File: config.mk
export PLATFORM = asap7
export DESIGN_NAME = hw_stack_flat
export DESIGN_NICKNAME = d
export VERILOG_FILES = /design/src/rtl/hw_stack_if.sv /design/src/rtl/hw_stack.sv /design/src/flat_wrapper.sv
export SDC_FILE = /design/constraint.sdc
export NUM_CORES = 1
export LEC_CHECK = 0
export ABC_AREA = 1
export BUFFER_PORTS_ARGS = -buffer_cell BUFx2_ASAP7_75t_R
export CORE_UTILIZATION = 60
export CORNER = BC
export CTS_BUF_LIST = BUFx16f_ASAP7_75t_R
export DETAILED_ROUTE_END_ITERATION = 12
export GPL_TIMING_DRIVEN = 0
export PLACE_DENSITY = 0.82
export SYNTH_ARGS = -nofsm -noshare
export SYNTH_HDL_FRONTEND = slang
export SYNTH_SLANG_ARGS = --single-unit
File: constraint.sdc
# times in ps, capacitances in fF
create_clock -name clk_i -period 323 [get_ports clk_i]
set_input_delay 16.15 -clock clk_i [delete_from_list [all_inputs] [get_ports clk_i]]
set_output_delay 16.15 -clock clk_i [all_outputs]
set_load 2 [all_outputs]
File: src/rtl/hw_stack_if.sv
// rtl/hw_stack_if.sv - PSH/POP stack interface bundle between decoder and hw_stack
//
// Purpose: groups the stack command, data and status signals so the decoder
// (master) and the LIFO (slave) share one connection.
// Signals:
//   clear        master->slave  sync clear of stack and sticky flags
//   push_enable  master->slave  push request this cycle
//   push_data    master->slave  WIDTH-bit data to push
//   pop_enable   master->slave  pop request this cycle
//   pop_data     slave->master  current top of stack (combinational)
//   count        slave->master  number of valid entries, 0..DEPTH
//   empty        slave->master  count == 0
//   full         slave->master  count == DEPTH
//   overflow     slave->master  sticky: push rejected while full
//   underflow    slave->master  sticky: pop rejected while empty
interface hw_stack_if #(
  parameter int WIDTH = 8,
  parameter int DEPTH = 16
);
  localparam int AW = $clog2(DEPTH + 1);

  logic             clear;
  logic             push_enable;
  logic [WIDTH-1:0] push_data;
  logic             pop_enable;
  logic [WIDTH-1:0] pop_data;
  logic [AW-1:0]    count;
  logic             empty;
  logic             full;
  logic             overflow;
  logic             underflow;

  modport master (
    output clear, push_enable, push_data, pop_enable,
    input  pop_data, count, empty, full, overflow, underflow
  );

  modport slave (
    input  clear, push_enable, push_data, pop_enable,
    output pop_data, count, empty, full, overflow, underflow
  );
endinterface

File: src/rtl/hw_stack.sv
// rtl/hw_stack.sv - hardware LIFO serving the decoder PSH/POP stack interface
//
// Purpose: DEPTH x WIDTH stack. Pushes write on the rising edge; the top of
// stack is presented combinationally so a pop can route it in the same cycle,
// and the entry is removed at the edge. Sticky overflow/underflow flags record
// rejected operations until clear or reset.
// Ports:
//   clk_i    in  system clock, rising edge
//   rst_n_i  in  asynchronous active-low reset
//   bus      hw_stack_if.slave (clear, push/pop requests, data and status)
module hw_stack #(
  parameter int WIDTH = 8,
  parameter int DEPTH = 16
) (
  input  logic      clk_i,
  input  logic      rst_n_i,
  hw_stack_if.slave bus
);
  localparam int AW = $clog2(DEPTH + 1);
  localparam int IW = $clog2(DEPTH);

  logic [WIDTH-1:0] mem_q [DEPTH];

  logic [AW-1:0] sp_q, sp_d;
  logic          ovf_q, ovf_d;
  logic          unf_q, unf_d;
  logic          wr_en;
  logic [IW-1:0] wr_addr;
  logic [IW-1:0] top_idx;
  logic          empty;
  logic          full;

  assign empty   = (sp_q == '0);
  assign full    = (sp_q == AW'(DEPTH));
  // Index of the top entry; meaningless when empty, which pop_data masks.
  assign top_idx = IW'(sp_q - AW'(1));

  always_comb begin
    sp_d    = sp_q;
    ovf_d   = ovf_q;
    unf_d   = unf_q;
    wr_en   = 1'b0;
    wr_addr = IW'(sp_q);
    if (bus.clear) begin
      sp_d  = '0;
      ovf_d = 1'b0;
      unf_d = 1'b0;
    end else begin
      case ({bus.push_enable, bus.pop_enable})
        2'b10: begin
          if (full) begin
            ovf_d = 1'b1;
          end else begin
            wr_en   = 1'b1;
            wr_addr = IW'(sp_q);
            sp_d    = sp_q + AW'(1);
          end
        end
        2'b01: begin
          if (empty) begin
            unf_d = 1'b1;
          end else begin
            sp_d = sp_q - AW'(1);
          end
        end
        2'b11: begin
          if (empty) begin
            // Pop half is rejected, push half still lands in slot 0.
            wr_en   = 1'b1;
            wr_addr = '0;
            sp_d    = AW'(1);
            unf_d   = 1'b1;
          end else begin
            // Replace the top in place; valid even when full since sp is unchanged.
            wr_en   = 1'b1;
            wr_addr = top_idx;
          end
        end
        default: ;
      endcase
    end
  end

  always_ff @(posedge clk_i or negedge rst_n_i) begin
    if (!rst_n_i) begin
      sp_q  <= '0;
      ovf_q <= 1'b0;
      unf_q <= 1'b0;
    end else begin
      sp_q  <= sp_d;
      ovf_q <= ovf_d;
      unf_q <= unf_d;
    end
  end

  // Storage is deliberately not reset; only entries below sp are ever read.
  always_ff @(posedge clk_i) begin
    if (wr_en) begin
      mem_q[wr_addr] <= bus.push_data;
    end
  end

  assign bus.pop_data  = empty ? '0 : mem_q[top_idx];
  assign bus.count     = sp_q;
  assign bus.empty     = empty;
  assign bus.full      = full;
  assign bus.overflow  = ovf_q;
  assign bus.underflow = unf_q;
endmodule

File: src/flat_wrapper.sv
// flat-port wrapper written by rule: the top's interface ports become plain ports
module hw_stack_flat 
#(
  parameter int WIDTH = 8,
  parameter int DEPTH = 16
)
  (clk_i, rst_n_i, bus_clear, bus_push_enable, bus_push_data, bus_pop_enable, bus_pop_data, bus_count, bus_empty, bus_full, bus_overflow, bus_underflow);
  hw_stack_if #(.WIDTH(WIDTH), .DEPTH(DEPTH)) bus_i ();
  input  logic clk_i;
  input  logic rst_n_i;
  input wire logic [$bits(bus_i.clear)-1:0] bus_clear;
  input wire logic [$bits(bus_i.push_enable)-1:0] bus_push_enable;
  input wire logic [$bits(bus_i.push_data)-1:0] bus_push_data;
  input wire logic [$bits(bus_i.pop_enable)-1:0] bus_pop_enable;
  output wire logic [$bits(bus_i.pop_data)-1:0] bus_pop_data;
  output wire logic [$bits(bus_i.count)-1:0] bus_count;
  output wire logic [$bits(bus_i.empty)-1:0] bus_empty;
  output wire logic [$bits(bus_i.full)-1:0] bus_full;
  output wire logic [$bits(bus_i.overflow)-1:0] bus_overflow;
  output wire logic [$bits(bus_i.underflow)-1:0] bus_underflow;
  assign bus_i.clear = bus_clear;
  assign bus_i.push_enable = bus_push_enable;
  assign bus_i.push_data = bus_push_data;
  assign bus_i.pop_enable = bus_pop_enable;
  assign bus_pop_data = bus_i.pop_data;
  assign bus_count = bus_i.count;
  assign bus_empty = bus_i.empty;
  assign bus_full = bus_i.full;
  assign bus_overflow = bus_i.overflow;
  assign bus_underflow = bus_i.underflow;
  hw_stack #(.WIDTH(WIDTH), .DEPTH(DEPTH)) u_core (.clk_i(clk_i), .rst_n_i(rst_n_i), .bus(bus_i));
endmodule
File: asap7_excerpts/config.mk
# Excerpt of asap7/config.mk
# A value set with ?= is a default, which the design's own settings replace.
export DONT_USE_CELLS          = *x1p*_ASAP7* *xp*_ASAP7*
export DONT_USE_CELLS          += SDF* ICG*
export IO_PLACER_H             ?= M4
export IO_PLACER_V             ?= M5
export MIN_ROUTING_LAYER       ?= M2
export MIN_CLK_ROUTING_LAYER   ?= M4
export MAX_ROUTING_LAYER       ?= M7
File: asap7_excerpts/tech.lef
# Excerpt of asap7/lef/asap7_tech_1x_201209.lef
LAYER M2
  TYPE ROUTING ;
  DIRECTION HORIZONTAL ;
  WIDTH 0.018 ;
  PITCH 0.045 0.036 ;
END M2
LAYER M3
  TYPE ROUTING ;
  DIRECTION VERTICAL ;
  PITCH 0.036 ;
  WIDTH 0.018 ;
END M3
LAYER M4
  TYPE ROUTING ;
  DIRECTION HORIZONTAL ;
  PITCH 0.048 ;
  WIDTH 0.024 ;
END M4
LAYER M5
  TYPE ROUTING ;
  DIRECTION VERTICAL ;
  PITCH 0.048 ;
  WIDTH 0.024 ;
END M5
LAYER M6
  TYPE ROUTING ;
  DIRECTION HORIZONTAL ;
  PITCH 0.064 ;
  WIDTH 0.032 ;
END M6
LAYER M7
  TYPE ROUTING ;
  DIRECTION VERTICAL ;
  PITCH 0.064 ;
  WIDTH 0.032 ;
  TYPE ROUTING ;
  DIRECTION VERTICAL ;
END M7
# Excerpt of asap7/lef/asap7sc7p5t_28_R_1x_220121a.lef
SITE asap7sc7p5t
  CLASS CORE ;
  SIZE 0.054 BY 0.270 ;
END asap7sc7p5t
File: asap7_excerpts/setRC.tcl
# Excerpt of asap7/setRC.tcl
# kohm/um and fF/um, for estimates until the routed wires are extracted.
set_layer_rc -layer M2 -resistance 4.62311E-02 -capacitance 1.84542E-01
set_layer_rc -layer M3 -resistance 3.63251E-02 -capacitance 1.53955E-01
set_layer_rc -layer M4 -resistance 2.03083E-02 -capacitance 1.89434E-01
set_layer_rc -layer M5 -resistance 1.93005E-02 -capacitance 1.71593E-01
set_layer_rc -layer M6 -resistance 1.18619E-02 -capacitance 1.76146E-01
set_layer_rc -layer M7 -resistance 1.25311E-02 -capacitance 1.47030E-01
set_wire_rc -signal -resistance 3.23151E-02 -capacitance 1.73323E-01
set_wire_rc -clock -resistance 5.13971E-02 -capacitance 1.44549E-01
File: asap7_excerpts/cells.lib
/* An excerpt, not the whole library; the values are those that the flow read. It holds, for a
   selection of cell families, the type with the most total area after synthesis of the first run.
   Some cells of the worst setup path after synthesis of the first run are included. Delay tables
   are given for some arcs of that path, cut to the rows and columns near its slews and loads. Of an
   arc's conditions, only those that set its delay on the path are kept. The other tables are
   samples, cut to their first index points. Units and nominal conditions, the same in each file,
   are given once. Everything else is left out. */
/* asap7/lib/NLDM/asap7sc7p5t_INVBUF_RVT_FF_nldm_220122.lib.gz */
library (asap7sc7p5t_INVBUF_RVT_FF_nldm_211120) {
  delay_model : table_lookup;
  capacitive_load_unit (1,ff);
  leakage_power_unit : "1pW";
  time_unit : "1ps";
  voltage_unit : "1V";
  nom_temperature : 0;
  nom_voltage : 0.77;
  operating_conditions (PVT_0P77V_0C) {
    process : 1;
    temperature : 0;
    voltage : 0.77;
  }
  lu_table_template (delay_template_7x7_x1) {
    variable_1 : input_net_transition;
    variable_2 : total_output_net_capacitance;
  }
  cell (BUFx2_ASAP7_75t_R) {
    area : 0.0729;
    pin (Y) {
      direction : output;
      function : "A";
      timing () {
        related_pin : "A";
        timing_sense : positive_unate;
        timing_type : combinational;
        cell_rise (delay_template_7x7_x1) {
          index_1 ("10, 20");
          index_2 ("11.52, 23.04");
          values ( \
            "28.5441, 43.7948", \
            "31.2509, 46.5124" \
          );
        }
      }
    }
    pin (A) {
      direction : input;
      capacitance : 0.577042;
    }
  }
  cell (INVx1_ASAP7_75t_R) {
    area : 0.04374;
    leakage_power () {
      value : 32.6162;
    }
    pin (Y) {
      direction : output;
      function : "!A";
    }
    pin (A) {
      direction : input;
      capacitance : 0.683716;
    }
  }
}
/* asap7/lib/NLDM/asap7sc7p5t_OA_RVT_FF_nldm_211120.lib.gz */
library (asap7sc7p5t_OA_RVT_FF_nldm_211120) {
  lu_table_template (delay_template_7x7_x1) {
    variable_1 : input_net_transition;
    variable_2 : total_output_net_capacitance;
  }
  cell (OAI21x1_ASAP7_75t_R) {
    area : 0.11664;
    leakage_power () {
      value : 91.5746;
    }
    pin (Y) {
      direction : output;
      function : "(!A1 * !A2) + (!B)";
      timing () {
        related_pin : "A1";
        timing_sense : negative_unate;
        timing_type : combinational;
        cell_fall (delay_template_7x7_x1) {
          index_1 ("20, 40, 80");
          index_2 ("0.72, 1.44, 2.88");
          values ( \
            "7.56468, 9.48916, 12.9308", \
            "8.97011, 11.4134, 15.4485", \
            "10.5055, 13.7112, 18.9404" \
          );
        }
      }
    }
    pin (A1) {
      direction : input;
      capacitance : 1.23921;
    }
    pin (A2) {
      direction : input;
      capacitance : 1.07892;
    }
    pin (B) {
      direction : input;
      capacitance : 1.37889;
    }
  }
}
/* asap7/lib/NLDM/asap7sc7p5t_SIMPLE_RVT_FF_nldm_211120.lib.gz */
library (asap7sc7p5t_SIMPLE_RVT_FF_nldm_250407) {
  lu_table_template (delay_template_7x7) {
    variable_1 : input_net_transition;
    variable_2 : total_output_net_capacitance;
  }
  power_lut_template (power_template_7x7) {
    variable_1 : input_transition_time;
    variable_2 : total_output_net_capacitance;
  }
  cell (NAND2x1_ASAP7_75t_R) {
    area : 0.08748;
    pin (Y) {
      direction : output;
      function : "(!A) + (!B)";
      timing () {
        related_pin : "A";
        timing_sense : negative_unate;
        timing_type : combinational;
        cell_rise (delay_template_7x7) {
          index_1 ("5, 10, 20");
          index_2 ("0.72, 1.44");
          values ( \
            "7.75494, 9.7572", \
            "9.39398, 11.4082", \
            "12.2943, 14.6909" \
          );
        }
      }
    }
    pin (A) {
      direction : input;
      capacitance : 1.07898;
    }
    pin (B) {
      direction : input;
      capacitance : 1.08055;
    }
  }
  cell (NAND3x1_ASAP7_75t_R) {
    area : 0.16038;
    cell_leakage_power : 109.163;
    leakage_power () {
      value : 109.163;
    }
    pin (Y) {
      direction : output;
      function : "(!A) + (!B) + (!C)";
      internal_power () {
        related_pin : "C";
        rise_power (power_template_7x7) {
          index_1 ("5, 10, 20");
          index_2 ("0.72, 1.44");
          values ( \
            "1.21546, 1.2178", \
            "1.19615, 1.19833", \
            "1.18209, 1.18419" \
          );
        }
      }
    }
    pin (A) {
      direction : input;
      capacitance : 1.42068;
    }
    pin (B) {
      direction : input;
      capacitance : 1.38196;
    }
    pin (C) {
      direction : input;
      capacitance : 1.33341;
    }
  }
  cell (NOR2x2_ASAP7_75t_R) {
    area : 0.1458;
    pin (Y) {
      direction : output;
      function : "(!A * !B)";
      timing () {
        related_pin : "B";
        timing_sense : negative_unate;
        timing_type : combinational;
        cell_fall (delay_template_7x7) {
          index_1 ("20, 40, 80, 160");
          index_2 ("2.88, 5.76, 11.52, 23.04");
          values ( \
            "11.553, 15.7468, 22.679, 36.2024", \
            "14.6501, 20.1329, 28.7236, 42.6161", \
            "18.793, 26.023, 37.358, 54.6758", \
            "24.3319, 33.7411, 48.7668, 71.5415" \
          );
        }
      }
    }
    pin (A) {
      direction : input;
      capacitance : 2.10831;
    }
    pin (B) {
      direction : input;
      capacitance : 2.22658;
    }
  }
  cell (XOR2x2_ASAP7_75t_R) {
    area : 0.16038;
    pin (Y) {
      direction : output;
      function : "(A * !B) + (!A * B)";
      timing () {
        related_pin : "A";
        timing_sense : positive_unate;
        timing_type : combinational;
        when : "!B";
        cell_fall (delay_template_7x7) {
          index_1 ("5, 10, 20, 40");
          index_2 ("5.76, 11.52");
          values ( \
            "25.5636, 32.9249", \
            "27.0952, 34.4645", \
            "30.2648, 37.6291", \
            "35.8033, 43.1942" \
          );
        }
      }
    }
    pin (A) {
      direction : input;
      capacitance : 0.995826;
    }
    pin (B) {
      direction : input;
      capacitance : 1.08174;
    }
  }
}
/* asap7/lib/NLDM/asap7sc7p5t_SEQ_RVT_FF_nldm_220123.lib */
library (asap7sc7p5t_SEQ_RVT_FF_nldm_220123) {
  power_lut_template (passive_power_template_7x1) {
    variable_1 : input_transition_time;
  }
  cell (DFFHQNx1_ASAP7_75t_R) {
    area : 0.2916;
    leakage_power () {
      value : 150.698;
    }
    pin (QN) {
      direction : output;
      function : "IQN";
    }
    pin (CLK) {
      direction : input;
      capacitance : 0.52201;
      internal_power () {
        when : "(!D * !QN)";
        fall_power (passive_power_template_7x1) {
          index_1 ("5, 10");
          values ( \
            "0.729938, 0.724046" \
          );
        }
      }
    }
    pin (D) {
      direction : input;
      capacitance : 0.62135;
    }
    ff (IQN,IQNN) {
      clocked_on : "CLK";
      next_state : "!D";
    }
  }
}
---- After elaboration in Yosys (flattened, before gate mapping) ----
Memory sizes are Yosys's and may differ from the RTL's.
Cells that the tools add are included.
word-level totals
  flip-flop bits (word level) ............. 7
  bits in writable memories ............... 128
  input bits .............................. 13
  word-level logic and storage cells ...... 43
  memories ................................ 1
memory list
  memory        words  bits a word  read ports  clocked after memory_dff  write ports  RTL line        RTL
  u_core.mem_q  16     8            1           0                         1            hw_stack.sv:22  logic [WIDTH-1:0] mem_q [DEPTH];
operators by class
  $add $sub $neg .......................... 2
  equality and inequality tests ........... 7
  muxes and demuxes ....................... 20
  reduce and logical (&&, ||, !) cells .... 10
operators by type and width
  kind                                                                    count
  5-bit two-way mux                                                       4
  5-bit case mux with 3 select lines                                      1
  4-bit two-way mux                                                       3
  1-bit two-way mux                                                       10
  8-bit two-way mux                                                       1
  2-bit nonzero test                                                      4
  3-bit != test (second input constant)                                   2
  5-bit by 1-bit adder with 5-bit output (second input constant)          1
  5-bit equality test (second input constant)                             1
  5-bit logical NOT                                                       1
  5-bit by 1-bit subtractor with 5-bit output (second input constant)     1
  2-bit equality test (second input constant)                             2
  2-bit AND reduction                                                     2
  4-bit AND reduction                                                     1
  4-bit nonzero test                                                      1
  3-bit by 2-bit != test with 1-bit output (second input constant)        1
  2-bit by 1-bit equality test with 1-bit output (second input constant)  1
  1-bit case mux with 2 select lines                                      1
  2-bit OR reduction                                                      1

---- Depth between registers and ports, before layout ----
Gate-level depths: netlist of the first run.
  word-level depth ........................ 6
  depth in mapped cells ................... 11
  depth with buffers taken out ............ 9

---- Worst setup path before layout of the first run ----
No wires, ideal clock.
  kind .................................... reg2reg
  start ................................... reg u_core.sp_q[0] (netlist: u_core.bus.count[0])
  end ..................................... mem u_core.mem_q[5][0]
  library setup time ...................... 15.3 ps
  arrival ................................. 249.7 ps
  slack ................................... 58.0 ps
  cell stages (with the launch flop) ...... 10
  cell sequence ........................... DFFASRHQNx1 -> NAND2x2 -> NOR2x2 -> XOR2x2 -> OAI21x1 -> NOR2x2 -> INVx2 -> BUFx2 -> OAI21x1 -> NAND2x1
on the way
  cells in the longest elaborated chain, start to end .. 6
  elaborated cells between the ends (all ways) .. 11
  classes of those cells .................. add/sub: 1; eq/ne: 1; mux: 8; reduce/logical: 1
ends and longest elaborated chain
  what                                     RTL line        RTL
  from (decl)                              hw_stack.sv:24  logic [AW-1:0] sp_q, sp_d;
  from (signal assigned)                   hw_stack.sv:90  sp_q <= sp_d;
  5-bit equality test                      hw_stack.sv:34  assign full = (sp_q == AW'(DEPTH));
  1-bit two-way mux                        hw_stack.sv:51  if (full) begin
  1-bit case mux with 2 select lines       hw_stack.sv:49  case ({bus.push_enable, bus.pop_enable})
  1-bit two-way mux                        hw_stack.sv:44  if (bus.clear) begin
  1-bit two-way mux                        hw_stack.sv:98  if (wr_en) begin
  1-bit two-way mux (not written as such)  hw_stack.sv:99  mem_q[wr_addr] <= bus.push_data;
  to (decl)                                hw_stack.sv:22
Several ways; a longest one is shown, not always the timed one.

---- Worst setup path after layout of the first run ----
  start ................................... reg u_core.sp_q[1] (netlist: u_core.bus.count[1])
  end ..................................... out bus_pop_data[6]
on the way
  cells in the longest elaborated chain, start to end .. 3
  elaborated cells between the ends (all ways) .. 4
  classes of those cells .................. add/sub: 1; mux: 1; reduce/logical: 1; memory: 1
ends and longest elaborated chain
  what                                         RTL line            RTL
  5-bit by 1-bit subtractor with 5-bit output  hw_stack.sv:36      assign top_idx = IW'(sp_q - AW'(1));
  memory 16 x 8 bit                            --
  8-bit two-way mux (*)                        hw_stack.sv:103     assign bus.pop_data = empty ? '0 : mem_q[top_idx];
  to (decl)                                    flat_wrapper.sv:15  output wire logic [$bits(bus_i.pop_data)-1:0] bus_pop_data;
Every way passes the cells marked *; elsewhere a longest branch is shown, timed or not.

---- Cells and area after synthesis of the first run, for the excerpt's cell types ----
instances and area
  cell type         count  total area (sq um)
  DFFHQNx1          128    37.325
  NAND3x1           132    21.170
  OAI21x1           144    16.796
  NAND2x1           164    14.347
  INVx1             145    6.342
  BUFx2             43     3.135
  NOR2x2            10     1.458
  XOR2x2            4      0.642
  other types (23)  224    27.585
  all cells         994    128.800

---- Cell delays on the worst setup path before layout of the first run ----
No wires, ideal clock.
start of the path
  kind .................................... reg2reg
  clock arrival at the launching flip-flop .. 0.0 ps
arc by arc
  cell type    arc        edge in and out  slew at the input (ps)  load capacitance (fF)  cell delay (ps)
  DFFASRHQNx1  CLK -> QN  rise -> fall     0.0                     5.83                   55.0
  NAND2x2      A -> Y     fall -> rise     40.8                    9.83                   31.2
  NOR2x2       B -> Y     rise -> fall     40.2                    2.90                   14.7
  XOR2x2       A -> Y     fall -> fall     18.4                    6.33                   30.5
  OAI21x1      A2 -> Y    fall -> rise     20.5                    7.56                   28.9
  NOR2x2       B -> Y     rise -> fall     49.6                    5.86                   21.7
  INVx2        A -> Y     fall -> rise     27.8                    4.44                   15.5
  BUFx2        A -> Y     rise -> rise     19.5                    12.39                  32.3
  OAI21x1      A1 -> Y    rise -> fall     39.5                    1.05                   10.0
  NAND2x1      A -> Y     fall -> rise     12.9                    0.62                   10.0
at the end point
  arrival ................................. 249.7 ps
  data required time ...................... 307.7 ps
  slack ................................... 58.0 ps

==> results of run 1 <==
## layout make-up
class                   instances  area, sq um  share of cell area (%)
plain buffers                  84         8.08                    5.66
inverters                     152         6.78                    4.75
well taps                     106         3.09                    2.17
repair buffers                 35         2.67                    1.87
multi-input cells             622         74.0                    51.8
flip-flops and latches        135         40.0                    28.0
tie cells                       7        0.306                   0.214
clock buffers                  21         6.74                    4.72
clock inverters                11         1.14                   0.797
## synthesized netlist by cell type, drive strengths merged (3+ instances only)
library cell,number
AND2,7
DFFASRHQN,7
DFFHQN,128
NAND3,133
NOR2,30
AO22,25
AND3,3
AO21,33
INV,152
AOI22,30
OAI21,144
XOR2,4
BUF,84
AOI21,22
NAND2,169
OA21,16
## sequential cells by signal, summed over array words and instances, names as in the netlist
| register | flops |
|---|---|
| u_core.bus.count | 5 |
| u_core.bus.overflow | 1 |
| u_core.bus.underflow | 1 |
| u_core.mem_q | 128 |
## per-layer routing
metal	up-vias	track usage, %	routed length, um
M5	0	2.07	47
M3	683	26.5	1470
M6	0	0	0
M2	4937	31.0	1070
M4	64	3.52	364
M7	-	0	0
M1	3341	-	-
## power breakdown
| part | leakage [nW] | switching, mW | internal (mW) | total, mW |
|---|---|---|---|---|
| combinational | 61.1 | 1.11 | 0.587 | 1.70 |
| sequential | 21.5 | 0.0971 | 0.997 | 1.09 |
| clock | 7.53 | 0.334 | 0.611 | 0.945 |
## worst min-delay path, stage by stage
cell and delay (ps):
BUFx2 18, AO21x1 16, OAI21x1 6
## cells by family (layout without fill, tap and decap cells)
| family | Yosys count | after routing | share of synthesized area, % |
|---|---|---|---|
| flip-flops | 135 | 135 | 31.0 |
| AO/OA/AOI/OAI | 274 | 274 | 24.9 |
| AND/OR/NAND/NOR | 344 | 344 | 32.0 |
| buffers and inverters | 236 | 303 | 11.5 |
| XOR/XNOR | 4 | 4 | 0.498 |
| other | 1 | 7 | 0.0340 |
## worst min path at each step
stage / startpoint / endpoint / cells past startpoint
2_1_floorplan: rst_n_i / u_core.bus.count[0] / 0
3_3_place_gp: rst_n_i / u_core.bus.count[1] / 1
3_5_place_dp: rst_n_i / u_core.bus.count[0] / 1
4_1_cts: bus_pop_enable / u_core.bus.count[1] / 3
5_1_grt: bus_pop_enable / u_core.bus.count[1] / 3
6_report: bus_pop_enable / u_core.bus.count[1] / 3
## repair_timing
item	in CTS	in global routing
resized for setup	4	1
hold endpoints to repair	38	0
setup buffers	2	2
endpoints found under the setup margin	5	6
pin swaps	1	1
hold buffers	11	0
==> results.cfg, run 1 <==
[yosys]
yosysWarnings = 1
synth_top_area_share_pct = 29.0
async_flop_share_pct = 5.19
synth_cells = 994
yosysUniqueCellTypes = 31
synth_top_flop_cell = DFFHQNx1
syn_area_sq_um = 129
yosysTopAreaCell = DFFHQNx1
ys_seq_area_share_pct = 31.0
avgSynthCellArea_sq_um = 0.130
synth_area_leaders = DFFHQNx1, NAND3x1, OAI21x1
ys_ff_latch = 135

[critical_path]
crit_buf_inv = 4
cpMostUsedCell = NOR2x2
slowest_delay_ps = 41
path_delay_family = buffers and inverters
crit_path_end = bus_pop_data[6]
crit_cells = 10
required_ps = 307
cp_slowest_cell = DFFASRHQNx1
crit_type = reg2out
r2r-start = u_core.bus.count[1]
reg2reg_to = u_core.mem_q[5][1]
crit_path_cell_trace = BUFx6f -> NOR2x2 -> NOR2x2 -> INVx3 -> BUFx3 -> NOR2x1 -> OA21x2 -> OAI21x1 -> AOI21x1 -> BUFx2
arrival_ps = 294
critPathLaunchType = register
startpoint = u_core.bus.count[1]
r2r_setup_slack_ps = 26
worstRegToRegCells = 9
endpoint_kind = primary output
path_max_fanout = 10

[finish]
mostFrequentLayoutCells = NAND2x1, INVx1, OAI21x1
area_delta_synth_final_pct = 10.8
final_nets = 1067
final_common_cell = NAND2x1
fill_cells = 1048
layout-drive-gt1-share_pct = 19.0
antenna_cells = 0
final_util_pct = 68.4
fin_cells = 1173
finalInstanceArea_sq_um = 143

[power_and_ir_drop]
irDropWorstVdd_mv = 9.69
power_density_nw_per_um2 = 26200
p_leak_nw = 90.1
totalPowerFinal_mw = 3.74

[placed_design]
port_buffers = 20
dp_hpwl_um = 2070
dp.cells = 1126
gp_congestion = 0.612
place_ws_ps = 25.5
place_area_sq_um = 134

[timing]
whs_ps = 1.69
period_minus_slack_ps = 310
final.setup_skew_ps = 4.19
rsz0062_at_grt = false
setup_viol = 0
period_share_pct = 96.0
slew_headroom_pct = 67.9
tns_ps = 0
slew_viol_final = 0
max_freq_mhz = 3220
worst_pin_slew_ps = 103
layout_setup_ws_ps = 12.8
hold_viol = 0

[routing]
drc = 0
wire_per_inst_um = 2.51
firstDrtPassIters = 6
routed_wl_um = 2950
vias_per_cell = 7.69
drtAntennaViolNets = 0
drt_iter0_markers = 153
vias = 9025

[floorplan]
die_area_sq_um = 277
ios = 30
fp.dieH_um = 16.7
rows = 53
core_area_sq_um = 209
die_w_um = 16.7
initial_core_util_pct = 61.7

[cts]
htreeDepth = 4
cts_root_buf = BUFx16f
clk_latency_ps = 46
cts_buffers = 17
clkTransAtPathRegs_ps = 9
cts_sinks = 135
tritoncts = done
clockBufferDepth = 2

[global_route]
track_usage_pct = 13.0
gr-total-overflow = 0
grt_pass1_wl_um = 4480
grt_max_degree = 17
first_global_vias = 8004

[status]
status = finished clean

[flow_run]
cap_viol_max_count = 0

[hold_path]
hold_path.class = in2reg
No activity file was read; power rests on OpenSTA's default activity.
==> run 2: changes to the inputs <==
- GPL_TIMING_DRIVEN: 0 -> unset
- PLACE_DENSITY: 0.82 -> unset
- PLACE_DENSITY_LB_ADDON: unset -> 0.08
==> results.cfg, run 2 (synthesized netlist as in run 1, its figures left out) <==
[cts]
clockBufferDepth = 2
htreeDepth = 4
cts_buffers = 17
cts_root_buf = BUFx16f
clkTransAtPathRegs_ps = 10
tritoncts = done
clk_latency_ps = 46
cts_sinks = 135

[timing]
slew_headroom_pct = 65.2
slew_viol_final = 0
whs_ps = 6.13
worst_pin_slew_ps = 111
final.setup_skew_ps = 4.17
layout_setup_ws_ps = 7.88
tns_ps = 0
max_freq_mhz = 3170
period_share_pct = 97.6
hold_viol = 0
period_minus_slack_ps = 315
setup_viol = 0

[critical_path]
arrival_ps = 299
endpoint_kind = primary output
r2r-start = u_core.bus.count[0]
cpMostUsedCell = AOI21x1
crit_path_end = bus_pop_data[3]
critPathLaunchType = register
path_max_fanout = 12
required_ps = 307
reg2reg_to = u_core.mem_q[10][1]
r2r_setup_slack_ps = 19
crit_type = reg2out
worstRegToRegCells = 10
startpoint = u_core.bus.count[2]
slowest_delay_ps = 56
crit_path_cell_trace = INVx3 -> NOR2x2 -> XOR2x2 -> INVx1 -> BUFx4f -> AOI21x1 -> OAI21x1 -> AOI21x1 -> BUFx2
cp_slowest_cell = DFFASRHQNx1

[routing]
routed_wl_um = 2810
drc = 0
firstDrtPassIters = 4
wire_per_inst_um = 2.46
vias_per_cell = 7.46
drt_iter0_markers = 101
drtAntennaViolNets = 0
vias = 8499

[placed_design]
dp_hpwl_um = 1810
port_buffers = 29
place_area_sq_um = 131
place_ws_ps = 22.8
dp.cells = 1092
gp_congestion = 0.592

[floorplan]
initial_core_util_pct = 61.7
die_w_um = 16.7
rows = 53
fp.dieH_um = 16.7
ios = 30
die_area_sq_um = 277
core_area_sq_um = 209

[finish]
final_util_pct = 66.7
final_nets = 1033
fin_cells = 1139
antenna_cells = 0
finalInstanceArea_sq_um = 139
layout-drive-gt1-share_pct = 16.3
fill_cells = 1146
largest_reg_flops = 128
final_common_cell = NAND2x1
area_delta_synth_final_pct = 8.07
top_register = u_core.mem_q
mostFrequentLayoutCells = NAND2x1, INVx1, OAI21x1

[global_route]
grt_pass1_wl_um = 4290
gr-total-overflow = 0
grt_max_degree = 34
track_usage_pct = 12.5
first_global_vias = 7617

[status]
status = finished clean

[hold_path]
min_path_cells = 3
hold_path.class = in2reg

[power_and_ir_drop]
irDropWorstVdd_mv = 9.35
p_leak_nw = 87.1
power_density_nw_per_um2 = 26100
totalPowerFinal_mw = 3.63

[flow_run]
cap_viol_max_count = 0
## run 2: cell count changes in the layout (fill, tap and decap cells not counted), sizes merged
cell     before  now
INV         162  165
BUF         140  104
CKINVDC       1    0
## run 2: power by group
group	switching, mW	leakage (nW)	internal [mW]
combinational	1.08	58.8	0.573
sequential	0.0998	21.5	0.998
clock	0.321	6.83	0.553
total	1.50	87.1	2.12
## run 2: final cells by class
| class | count | area, sq um | area share, % |
|---|---|---|---|
| flip-flops and latches | 135 | 40.0 | 28.7 |
| clock buffers | 19 | 6.09 | 4.38 |
| multi-input cells | 622 | 74.0 | 53.2 |
| well taps | 106 | 3.09 | 2.22 |
| tie cells | 7 | 0.306 | 0.220 |
| clock inverters | 13 | 0.948 | 0.681 |
| inverters | 152 | 6.78 | 4.87 |
| repair buffers | 85 | 8.00 | 5.75 |
## run 2: layer usage
| layer | global-route usage [%] | up-vias | wire length [um] |
|---|---|---|---|
| M4 | 2.37 | 30 | 242 |
| M3 | 26.1 | 430 | 1440 |
| M2 | 29.4 | 4768 | 1070 |
| M7 | 0 | - | 0 |
| M6 | 0 | 0 | 0 |
| M1 | - | 3271 | - |
| M5 | 2.47 | 0 | 48 |
## run 2: worst min path at each step
stage	endpoint	startpoint	slack (ps)
final	u_core.bus.overflow	bus_push_enable	6
after global routing	u_core.bus.overflow	bus_push_enable	5
after CTS	u_core.bus.underflow	rst_n_i	2
after detailed placement	u_core.bus.count[3]	rst_n_i	21
after global placement	u_core.bus.count[3]	rst_n_i	21
after floorplan	u_core.bus.count[0]	rst_n_i	-0.8
## run 2: worst max-delay path, delay by kind of cell, from the launching register on
family	cells	cell delay [ps]
buffers and inverters	4	86
flip-flops	1	56
AO/OA/AOI/OAI	3	43
XOR/XNOR	1	40
AND/OR/NAND/NOR	1	18
## run 2: timing repair
action	in CTS	in global routing
pin swaps	0	2
setup buffers	0	9
setup endpoints to repair	1	4
endpoints found under the hold margin	9	1
hold buffers	5	1
gates resized for setup	1	1
==> run 3: changes to the inputs <==
- CTS_CLUSTER_SIZE: unset -> 30
- MAX_ROUTING_LAYER: unset -> M5
- clock period: 323 -> 340 ps (I/O delays scaled with it)
==> results.cfg, run 3 (synthesized netlist as in run 1, its figures left out) <==
[routing]
routed_wl_um = 2800
drc = 0
firstDrtPassIters = 6
wl_m2_um = 1090
wl_m4_um = 267
wire_per_inst_um = 2.50
vias = 8484
wl_m3_um = 1400
vias_per_cell = 7.55
drt_iter0_markers = 186
drtAntennaViolNets = 0

[timing]
hold_viol = 0
slew_headroom_pct = 59.1
tns_ps = 0
final.setup_skew_ps = 4.37
rsz0062_at_grt = false
max_freq_mhz = 3100
slew_viol_final = 0
layout_setup_ws_ps = 17.5
setup_viol = 0
worst_pin_slew_ps = 131
period_minus_slack_ps = 323
whs_ps = 0.357
period_share_pct = 94.9

[cts]
cts_sinks = 135
tritoncts = done
clkTransAtPathRegs_ps = 10
clk_latency_ps = 47
clockBufferDepth = 2
cts_buffers = 17
postCtsSetupBuffers = 0
cts_root_buf = BUFx16f
htreeDepth = 4

[power_and_ir_drop]
power_density_nw_per_um2 = 24800
intPower_mw = 1.99
irDropWorstVdd_mv = 8.85
p_leak_nw = 85.4
pwr-share-comb_pct = 44.7
p_clk_share_pct = 24.8
swShare_pct = 41.8
p_seq_share_pct = 30.4
totalPowerFinal_mw = 3.42
p_sw_mw = 1.43

[global_route]
grt_pass1_wl_um = 4320
grt_max_degree = 34
gr-total-overflow = 0
track_usage_pct = 16.2
first_global_vias = 7691

[hold_path]
hold_path.class = in2async

[finish]
top_register = u_core.mem_q
final_nets = 1017
antenna_cells = 0
fill_cells = 1110
final_common_cell = NAND2x1
layout-drive-gt1-share_pct = 14.9
area_delta_synth_final_pct = 7.04
largest_reg_flops = 128
mostFrequentLayoutCells = NAND2x1, INVx1, OAI21x1

[placed_design]
place_ws_ps = 16.5
dp_hpwl_um = 1760
port_buffers = 29
gp_congestion = 0.643

[critical_path]
required_ps = 375
endpoint_kind = register
path_max_fanout = 21
crit_type = reg2reg
arrival_ps = 358
r2r_setup_slack_ps = 17
critPathLaunchType = register

[floorplan]
die_area_sq_um = 277
die_w_um = 16.7
initial_core_util_pct = 61.7
fp.dieH_um = 16.7
core_area_sq_um = 209
rows = 53
ios = 30

[status]
status = finished clean

[flow_run]
cap_viol_max_count = 0
## run 3: cell count changes in the layout (fill, tap and decap cells not counted)
cell	delta
INVx5	-1
BUFx4f	-1
BUFx2	-1
BUFx3	-9
CKINVDCx5p33	+1
INVx6	+3
INVx3	-1
INVx2	-2
BUFx6f	-5
## run 3: worst paths after layout
kind,from,end,cells past startpoint
setup / recovery,u_core.bus.count[0],u_core.mem_q[5][6],10
min in group clk_i,bus_push_enable,u_core.bus.overflow,3
hold / removal,rst_n_i,u_core.bus.overflow,4
max in group asynchronous,rst_n_i,u_core.bus.count[4],4
hold reg to reg,u_core.mem_q[15][2],u_core.mem_q[15][2],3
setup reg to reg,u_core.bus.count[0],u_core.mem_q[5][6],10
## run 3: layer usage
metal	GRT usage, %	part of all wire [%]
M7	-	0
M6	-	0
M5	1.99	1.6
M4	3.10	9.5
M3	25.4	50
M2	30.0	39
## run 3: worst max-delay path: stages (launching register included)
cell and delay [ps]:
DFFASRHQNx1 48, BUFx3 35, AND2x4 26, NAND2x1 14, OAI21x1 13, OAI21x1 31
NOR2x2 35, INVx3 33, BUFx6f 25, OAI21x1 11, NAND2x1 12
## run 3: what timing repair did
| item | CTS | global route |
|---|---|---|
| hold endpoints to repair | 10 | 0 |
| gates resized for setup | 0 | 1 |
| hold buffers | 5 | 0 |
| setup endpoints to repair | 0 | 3 |
## run 3: through the flow
step / utilization [%] / instance area, sq um / std cells
2_1_floorplan: - / 129 / 1000
3_3_place_gp: 62.3 / 130 / 1086
3_5_place_dp: 62.3 / 130 / 1086
4_1_cts: 66.1 / 138 / 1123
5_1_grt: 66.1 / 138 / 1123
6_report: 66.1 / 138 / 1123
## run 3: layout make-up
cell class	count	area, sq um	area share (%)
multi-input cells	622	74.0	53.7
tie cells	7	0.306	0.222
repair buffers	69	6.30	4.57
inverters	152	6.78	4.92
clock inverters	13	1.33	0.962
well taps	106	3.09	2.24
flip-flops and latches	135	40.0	29.0
clock buffers	19	6.09	4.42
## run 3: power groups by stage
stage / sequential [mW] / combinational, mW / clock (mW)
2_1_floorplan: 1.05 / 1.35 / 0
3_3_place_gp: 1.06 / 1.52 / 0
3_5_place_dp: 1.06 / 1.53 / 0
4_1_cts: 1.04 / 1.53 / 0.851
5_1_grt: 1.05 / 1.60 / 0.870
6_report: 1.04 / 1.53 / 0.850
